## config.mk

```make
export PLATFORM = ihp-sg13g2
export DESIGN_NAME = ov_cfg_seq
export DESIGN_NICKNAME = d
export VERILOG_FILES = /design/src/rtl/ov_cfg_pkg.sv /design/src/rtl/ov_cfg_rom.sv /design/src/rtl/ov_cfg_seq.sv
export SDC_FILE = /design/constraint.sdc
export NUM_CORES = 1
export LEC_CHECK = 0
export ABC_AREA = 0
export BUFFER_PORTS_ARGS = -buffer_cell sg13g2_buf_2
export CAP_MARGIN = 40
export CORE_MARGIN = 20
export CORE_UTILIZATION = 30
export DETAILED_ROUTE_END_ITERATION = 10
export GPL_ROUTABILITY_DRIVEN = 0
export PLACE_DENSITY = 0.51
export SETUP_SLACK_MARGIN = 0.4
export SLEW_MARGIN = 10
export SYNTH_ARGS = -nofsm -noshare
export SYNTH_HDL_FRONTEND = slang
export SYNTH_HIERARCHICAL = 1
export SYNTH_SLANG_ARGS = --single-unit
```

## constraint.sdc

```tcl
create_clock -name clk -period 2.5 [get_ports clk]
set_clock_uncertainty 0.2 [all_clocks]
set_input_delay 0.375 -clock clk [delete_from_list [all_inputs] [get_ports clk]]
set_output_delay 0.375 -clock clk [all_outputs]
set_load 0.01 [all_outputs]
```

## src/rtl/ov_cfg_pkg.sv

```systemverilog
// Shared types and constants for the OV camera configuration sequencer.
package ov_cfg_pkg;

    typedef enum logic [3:0] {
        ST_IDLE,
        ST_PWR_WAIT,
        ST_WR_REQ,
        ST_WR_WAIT,
        ST_RST_WAIT,
        ST_RD_REQ,
        ST_RD_WAIT,
        ST_GAP,
        ST_DONE,
        ST_ERR
    } state_t;

    localparam logic [7:0] SWRST_ADDR = 8'h12;
    localparam int         SWRST_BIT  = 7;

    typedef struct packed {
        logic [7:0] addr;
        logic [7:0] data;
    } cfg_entry_t;

    // A write of COM7 with bit 7 set resets the sensor and wipes its registers.
    function automatic logic is_swrst(cfg_entry_t e);
        return (e.addr == SWRST_ADDR) && e.data[SWRST_BIT];
    endfunction

    function automatic int max_of(int a, int b);
        return (a > b) ? a : b;
    endfunction

endpackage

```

## src/rtl/ov_cfg_rom.sv

```systemverilog
// Fixed sensor register table; combinational index -> {addr, data} lookup.
module ov_cfg_rom
    import ov_cfg_pkg::*;
#(
    parameter int REG_NUM = 8
) (
    input  logic [7:0]  idx,
    output logic [15:0] entry
);

    cfg_entry_t e;

    always_comb begin
        // NOTE: default assigned first so every path drives e and no latch is inferred.
        e = '{addr: 8'hFF, data: 8'hFF};
        if (int'(idx) < REG_NUM) begin
            case (idx)
                8'd0:    e = '{addr: 8'h12, data: 8'h80};
                8'd1:    e = '{addr: 8'h11, data: 8'h01};
                8'd2:    e = '{addr: 8'h12, data: 8'h14};
                8'd3:    e = '{addr: 8'h0C, data: 8'h04};
                8'd4:    e = '{addr: 8'h3E, data: 8'h00};
                8'd5:    e = '{addr: 8'h70, data: 8'h3A};
                8'd6:    e = '{addr: 8'h71, data: 8'h35};
                8'd7:    e = '{addr: 8'h72, data: 8'h11};
                default: e = '{addr: 8'hFF, data: 8'hFF};
            endcase
        end
    end

    assign entry = e;

endmodule

```

## src/rtl/ov_cfg_seq.sv

```systemverilog
// Walks the sensor register table, writing each entry over SCCB and
// optionally reading it back, then reports done or the first failing index.
module ov_cfg_seq
    import ov_cfg_pkg::*;
#(
    parameter int REG_NUM   = 8,
    parameter int DLY_PWRUP = 1_000_000,
    parameter int DLY_SWRST = 50_000,
    parameter int GAP       = 500,
    parameter int TIMEOUT   = 4096,
    parameter int VERIFY    = 1
) (
    input  logic       clk,
    input  logic       rst_n,
    input  logic       start,
    output logic       wr_en,
    output logic [7:0] wr_addr,
    output logic [7:0] wr_data,
    input  logic       wr_done,
    output logic       rd_en,
    input  logic [7:0] rd_data,
    input  logic       rd_vld,
    output logic       busy,
    output logic       cfg_done,
    output logic       cfg_err,
    output logic [7:0] err_idx
);

    localparam int CNT_MAX = max_of(max_of(DLY_PWRUP, DLY_SWRST), max_of(GAP, TIMEOUT));
    localparam int CNT_W   = (CNT_MAX > 1) ? $clog2(CNT_MAX) : 1;

    localparam logic [CNT_W-1:0] PWR_LAST = CNT_W'(DLY_PWRUP - 1);
    localparam logic [CNT_W-1:0] RST_LAST = CNT_W'(DLY_SWRST - 1);
    localparam logic [CNT_W-1:0] GAP_LAST = CNT_W'(GAP - 1);
    localparam logic [CNT_W-1:0] TO_LAST  = CNT_W'(TIMEOUT - 1);
    localparam logic [7:0]       IDX_LAST = 8'(REG_NUM - 1);

    state_t           state;
    logic [7:0]       idx;
    logic [CNT_W-1:0] cnt;
    logic [7:0]       rom_idx;
    logic [15:0]      rom_entry;
    cfg_entry_t       rom_e;

    // The next entry is loaded while leaving GAP, so look one index ahead there.
    assign rom_idx = (state == ST_GAP) ? idx + 8'd1 : idx;
    assign rom_e   = cfg_entry_t'(rom_entry);

    ov_cfg_rom #(.REG_NUM(REG_NUM)) u_rom (
        .idx   (rom_idx),
        .entry (rom_entry)
    );

    always_ff @(posedge clk or negedge rst_n) begin
        if (!rst_n) begin
            state    <= ST_IDLE;
            idx      <= '0;
            cnt      <= '0;
            wr_en    <= 1'b0;
            wr_addr  <= '0;
            wr_data  <= '0;
            rd_en    <= 1'b0;
            busy     <= 1'b0;
            cfg_done <= 1'b0;
            cfg_err  <= 1'b0;
            err_idx  <= '0;
        end else begin
            // NOTE: non-blocking throughout so every register updates from pre-edge values.
            wr_en <= 1'b0;
            rd_en <= 1'b0;
            case (state)
                ST_IDLE, ST_DONE, ST_ERR: begin
                    if (start) begin
                        state    <= ST_PWR_WAIT;
                        idx      <= '0;
                        cnt      <= '0;
                        busy     <= 1'b1;
                        cfg_done <= 1'b0;
                        cfg_err  <= 1'b0;
                        err_idx  <= '0;
                    end
                end
                ST_PWR_WAIT: begin
                    if (cnt == PWR_LAST) begin
                        cnt     <= '0;
                        state   <= ST_WR_REQ;
                        wr_en   <= 1'b1;
                        wr_addr <= rom_e.addr;
                        wr_data <= rom_e.data;
                    end else begin
                        cnt <= cnt + 1'b1;
                    end
                end
                ST_WR_REQ: begin
                    state <= ST_WR_WAIT;
                    cnt   <= '0;
                end
                ST_WR_WAIT: begin
                    // A pulse landing on the final count still counts as in time.
                    if (wr_done) begin
                        cnt <= '0;
                        if (is_swrst(cfg_entry_t'({wr_addr, wr_data}))) begin
                            state <= ST_RST_WAIT;
                        end else if (VERIFY != 0) begin
                            state <= ST_RD_REQ;
                            rd_en <= 1'b1;
                        end else begin
                            state <= ST_GAP;
                        end
                    end else if (cnt == TO_LAST) begin
                        state   <= ST_ERR;
                        busy    <= 1'b0;
                        cfg_err <= 1'b1;
                        err_idx <= idx;
                    end else begin
                        cnt <= cnt + 1'b1;
                    end
                end
                ST_RST_WAIT: begin
                    if (cnt == RST_LAST) begin
                        cnt   <= '0;
                        state <= ST_GAP;
                    end else begin
                        cnt <= cnt + 1'b1;
                    end
                end
                ST_RD_REQ: begin
                    state <= ST_RD_WAIT;
                    cnt   <= '0;
                end
                ST_RD_WAIT: begin
                    if (rd_vld) begin
                        cnt <= '0;
                        if (rd_data == wr_data) begin
                            state <= ST_GAP;
                        end else begin
                            state   <= ST_ERR;
                            busy    <= 1'b0;
                            cfg_err <= 1'b1;
                            err_idx <= idx;
                        end
                    end else if (cnt == TO_LAST) begin
                        state   <= ST_ERR;
                        busy    <= 1'b0;
                        cfg_err <= 1'b1;
                        err_idx <= idx;
                    end else begin
                        cnt <= cnt + 1'b1;
                    end
                end
                ST_GAP: begin
                    if (cnt == GAP_LAST) begin
                        cnt <= '0;
                        if (idx == IDX_LAST) begin
                            state    <= ST_DONE;
                            busy     <= 1'b0;
                            cfg_done <= 1'b1;
                        end else begin
                            idx     <= idx + 8'd1;
                            state   <= ST_WR_REQ;
                            wr_en   <= 1'b1;
                            wr_addr <= rom_e.addr;
                            wr_data <= rom_e.data;
                        end
                    end else begin
                        cnt <= cnt + 1'b1;
                    end
                end
                default: state <= ST_IDLE;
            endcase
        end
    end

endmodule

```

==> results of run 1 <==
[area by class of cell]
| class | instances | area, um2 |
|---|---|---|
| Sequential cell | 61 | 2990 |
| Inverter | 28 | 152 |
| Multi-Input combinational cell | 335 | 3570 |
| Clock buffer | 17 | 749 |
| Clock inverter | 3 | 16.3 |
| Fill cell | 1516 | 15200 |
| Timing Repair Buffer | 80 | 659 |
[sequential cells by signal, indices dropped and copies added (netlist names)]
register  count
err_idx       8
wr_data       8
cnt          20
idx           8
cfg_done      1
wr_addr       8
wr_en         1
busy          1
state         4
cfg_err       1
rd_en         1
[per-layer routing]
layer / routed length (um) / share of wire (%)
Metal5: 6 / 0.040
Metal4: 507 / 3.4
Metal3: 6820 / 46
Metal2: 7630 / 51
[worst max-delay path, delay by kind of cell, from the launching register on]
kind	cells	cell delay, ps
AO/OA/AOI/OAI	2	330
buffers and inverters	1	160
flip-flops	1	240
AND/OR/NAND/NOR	4	890
[stage by stage]
step                      cell area, um2  power [uW]  cells
after floorplan                     7150        2570    459
after global placement              7280        2810    493
after detailed placement            7280        2820    493
after CTS                           8050        4160    513
after global routing                8140        4350    524
final                               8140        4130    524
[power groups by stage]
stage	clock network, uW	logic (uW)	registers [uW]
finish	1320	1130	1680
global route	1390	1260	1700
CTS	1350	1130	1680
detailed placement	0	1130	1690
global placement	0	1120	1690
floorplan	0	903	1670
[logic make-up (layout without fill, tap and decap cells)]
logic type                count (synthesis)  in the layout  synth area share [%]
muxes                                    16             16                  4.11
xor gates and xnor gates                 23             23                  4.67
DFF                                      61             61                  41.8
and+or+nand+nor                         215            215                  29.6
AOI/OAI and AO/OA                        81             81                  11.4
buffers and inverters                    63            128                  8.33
[what timing repair did]
item	in CTS	in global routing
gates resized for setup	0	3
setup endpoints to repair	0	15
setup buffers	0	11
[final timing paths]
check / start / endpoint
worst max-delay path: cnt[7] / err_idx[3]
worst min-delay path: start / cfg_err
worst max register to register: cnt[7] / err_idx[3]
worst min register to register: err_idx[1] / err_idx[1]
max in group asynchronous: rst_n / cnt[10]
min in group asynchronous: rst_n / wr_data[7]
[cell usage in the layout, fill, tap and decap left out, types with 15 or more instances in the layout]
| cell type | synthesis | routed |
|---|---|---|
| dfrbpq_1 | 61 | 61 |
| buf_2 | 10 | 43 |
| nand2_1 | 39 | 39 |
| buf_1 | 15 | 37 |
| inv_1 | 28 | 31 |
| nor2_1 | 31 | 31 |
| o21ai_1 | 29 | 29 |
| a21oi_1 | 28 | 28 |
| nand3_1 | 22 | 22 |
| xnor2_1 | 22 | 22 |
| buf_16 | 2 | 16 |
| nor3_1 | 16 | 15 |
==> results_dict.tcl, run 1 <==
set metrics [dict create \
    dieArea_mm2 0.0378 \
    power_leakage_uw 0.991 \
    ir_worst_vdd_v 0.0156 \
    yosys-top-cells-area "dfrbpq_1, xnor2_1, nand2_1" \
    cts_hold_buf 0 \
    grt_max_degree 17 \
    antenna_left 0 \
    worst_setup_path_end_kind "flop" \
    synth_nets 472 \
    post_synth_inst_count 459 \
    post-synth-top-count-cell "dfrbpq_1" \
    drive_gt1_share_pct 16.0 \
    status "finished with violations" \
    grt_use_metal4_pct 0 \
    diodes 0 \
    violations "max-fanout violations" \
    io_buffers 41 \
    switching_share_pct 27.1 \
    slew_headroom_pct 85.1 \
    pwr-share-comb_pct 27.4 \
    coreArea_mm2 0.0233 \
    clock-sinks 61 \
    drt_wl_total_um 15000 \
    final_util_pct 34.9 \
    firstDrtPassIters 4 \
    grt_pass1_vias 3586 \
    post-dp-hpwl_um 11800 \
    track_usage_pct 5.56 \
    grt_pass1_wl_um 23600 \
    crit_chain "and4_1 -> and4_1 -> nand4_1 -> o21ai_1 -> nand2_2 -> buf_1 -> o21ai_1" \
    rr_worst_depth 7 \
    p_switching_uw 1120 \
    ys_types 38 \
    yosys.area.top_type_share_pct 41.8 \
    p_clk_share_pct 32.0 \
    cts_tree "done" \
    worst_hold_slack_ps 75.7 \
    final.setup.worst_slack_ps 535 \
    wl_per_cell_um 28.6 \
    synth_common_cells "dfrbpq_1, nand2_1, nor2_1, o21ai_1" \
    syn_area_mm2 0.00715 \
    synth_area_per_cell_um2 15.6 \
    ios 42 \
    cts_max_level 4 \
    nWellTaps 0 \
    slowest_delay_ps 350 \
    drt_iter0_drc 143 \
    antenna_found_initial 0 \
    area_growth_syn_to_layout_pct 13.8 \
    die_w_um 194 \
    initial_core_util_pct 30.7 \
    worstPathRequired_ps 2460 \
    drc 0 \
    nets 536 \
    clk_pin_slew_worst_paths_ps 30 \
    std_cell_rows 40 \
    synth_seq_cells 61 \
    crit_arrival_ps 1920 \
    synth_warnings 4 \
    crit_fanout 8 \
    layout_min_cycle_time_ps 1970 \
    tightest_slew_ps 375 \
    reg2reg_slack_ps 530 \
    hp-class "input pin to flop" \
    critPathLaunchType "flop" \
    busiest_layer "Metal2" \
    maxCapViolCount 0 \
    gr-usage-metal2_pct 13.5 \
    seqPwrFrac_pct 40.6 \
    drv_fanout 1 \
    num_vias 3544 \
    vias_per_cell 6.76 \
    period_share_pct 78.6 \
    setup_tns_ps 0 \
    ys.flop_type "dfrbpq_1" \
    finalSetupViolations 0 \
    chipHeight_um 194 \
    cp_slowest_cell "nand4_1" \
    drv_slew 0 \
    place_ws_ps 411 \
    fmax_mhz 509 \
    grt_util_metal3_pct 9.19 \
    clk_latency_ps 300 \
    powerDensity_mw_per_mm2 508 \
    hold_depth 2 \
    numCtsBuffers 17 \
    path_class "flop to flop" \
    internal_power_uw 3010 \
    grt_overflow 0 \
    ys_seq_area_share_pct 41.8 \
    cts.path.max_buffers 2 \
    finalHoldViolCount 0 \
    synth_top_area_cell "dfrbpq_1" \
    cts_root_buffer "buf_8" \
    rsz0062_at_grt "no" \
]
No activity file was read; power rests on OpenSTA's default activity.
==> run 2, diff against run 1 <==
==> constraint.sdc (replaced) <==
create_clock -name clk -period 2 [get_ports clk]
set_clock_uncertainty 0.2 [all_clocks]
set_input_delay 0.3 -clock clk [delete_from_list [all_inputs] [get_ports clk]]
set_output_delay 0.3 -clock clk [all_outputs]
set_load 0.01 [all_outputs]
==> results_dict.tcl, run 2 (synthesized netlist as in run 1, its figures left out) <==
set metrics [dict create \
    grt_util_metal3_pct 9.49 \
    post-dp-hpwl_um 11600 \
    drv_slew 0 \
    wl_per_cell_um 26.5 \
    cts.path.max_buffers 2 \
    cts_max_level 4 \
    grt_pass1_wl_um 25300 \
    busiest_layer "Metal2" \
    nets 629 \
    status "finished with violations" \
    max_flop_register "cnt" \
    slew_headroom_pct 87.2 \
    path_class "flop to flop" \
    hp-class "input pin to async pin" \
    grt_max_degree 17 \
    grt_pass1_vias 3922 \
    ios 42 \
    ir_worst_vdd_v 0.0114 \
    area_growth_syn_to_layout_pct 29.2 \
    drc 0 \
    maxCapViolCount 0 \
    num_vias 3905 \
    drt_wl_total_um 16400 \
    final_cell_mix "buf_1, buf_2, dfrbpq_1" \
    crit_arrival_ps 1700 \
    dpl.cell_count 513 \
    rsz0062_at_grt "yes" \
    powerDensity_mw_per_mm2 604 \
    r2r-start "state[1]" \
    io_buffers 41 \
    grt_overflow 0 \
    diodes 0 \
    power_uw 5580 \
    gr-usage-metal2_pct 14.8 \
    worst_hold_slack_ps 44.9 \
    clk_latency_ps 300 \
    track_usage_pct 5.95 \
    cts_root_buffer "buf_8" \
    cts_tree "done" \
    nWellTaps 0 \
    layout_min_cycle_time_ps 1720 \
    final_util_pct 39.6 \
    tightest_slew_ps 321 \
    layoutNonFillerInstCount 617 \
    initial_core_util_pct 30.7 \
    numCtsBuffers 17 \
    violations "max-fanout violations" \
    cp_slowest_cell "dfrbpq_1" \
    drt_iter0_drc 231 \
    crit_fanout 7 \
    vias_per_cell 6.33 \
    period_share_pct 86.2 \
    coreArea_mm2 0.0233 \
    antenna_found_initial 0 \
    firstDrtPassIters 5 \
    worstPathRequired_ps 1970 \
    crit_start "state[1]" \
    grt_use_metal4_pct 0.0478 \
    finalSetupViolations 0 \
    clk_pin_slew_worst_paths_ps 30 \
    worst_setup_path_end_kind "flop" \
    critPathLaunchType "flop" \
    clock-sinks 61 \
    finalHoldViolCount 0 \
    setup_tns_ps 0 \
    fmax_mhz 580 \
    slowest_delay_ps 210 \
    power_leakage_uw 0.937 \
    drive_gt1_share_pct 27.6 \
    die_w_um 194 \
    dieArea_mm2 0.0378 \
    chipHeight_um 194 \
    largest_reg_flops 20 \
    antenna_left 0 \
    std_cell_rows 40 \
    layout_commonest_cell "buf_1" \
    crit_chain "nand2_2 -> or2_2 -> nor2_2 -> xnor2_1 -> nor4_2 -> nor2b_2 -> buf_8 -> buf_1 -> nand3_1 -> mux2_2" \
    drv_fanout 1 \
]
## run 2: path summary, 6_finish.rpt
path / to / slack (ps) / cells after the start
worst max-delay path: wr_data[4] / 280 / 10
worst min-delay path: wr_addr[5] / 40 / 1
worst max register to register: wr_data[4] / 280 / 10
worst min register to register: err_idx[5] / 80 / 2
max in group asynchronous: cnt[12] / 1060 / 3
min in group clk: state[2] / 80 / 3
## run 2: metrics by stage
| stage | worst slack, ps | area [um2] |
|---|---|---|
| after floorplan | 234 | 7170 |
| after global placement | 154 | 7440 |
| after detailed placement | 114 | 7440 |
| after CTS | 273 | 8790 |
| after global routing | 159 | 9240 |
| final | 276 | 9240 |
## run 2: where the power goes
group | switching, uW | total (uW) | internal (uW)
Combinational | 957 | 1820 | 866
Sequential | 113 | 2090 | 1970
Clock | 468 | 1670 | 1200
## run 2: cell type report
cell class | instances | area [um2]
fill | 1457 | 14100
multi-input combinational | 335 | 3760
sequential | 61 | 3020
timing repair buffer | 173 | 1540
clock buffer | 17 | 749
inverter | 28 | 156
clock inverter | 3 | 16.3
## run 2: repair_timing
item / CTS / global route
endpoints found under the setup margin: 55 / 57
pin swaps: 31 / 52
gates resized for setup: 44 / 39
hold buffers: 1 / 0
endpoints found under the hold margin: 1 / 0
setup buffers: 55 / 28
## run 2: per-layer routing
metal   vias to the layer above  routed length [um]
Metal1                     1965                   -
Metal2                     1800                8460
Metal4                        0                 781
Metal5                        -                   0
Metal3                      140                7130
## run 2: worst max-delay path, delay by kind of cell (launching register included)
family | cells | cell delay, ps
buf+inv | 2 | 170
flops | 1 | 210
xor+xnor | 1 | 90
simple gates | 6 | 800
mux | 1 | 140
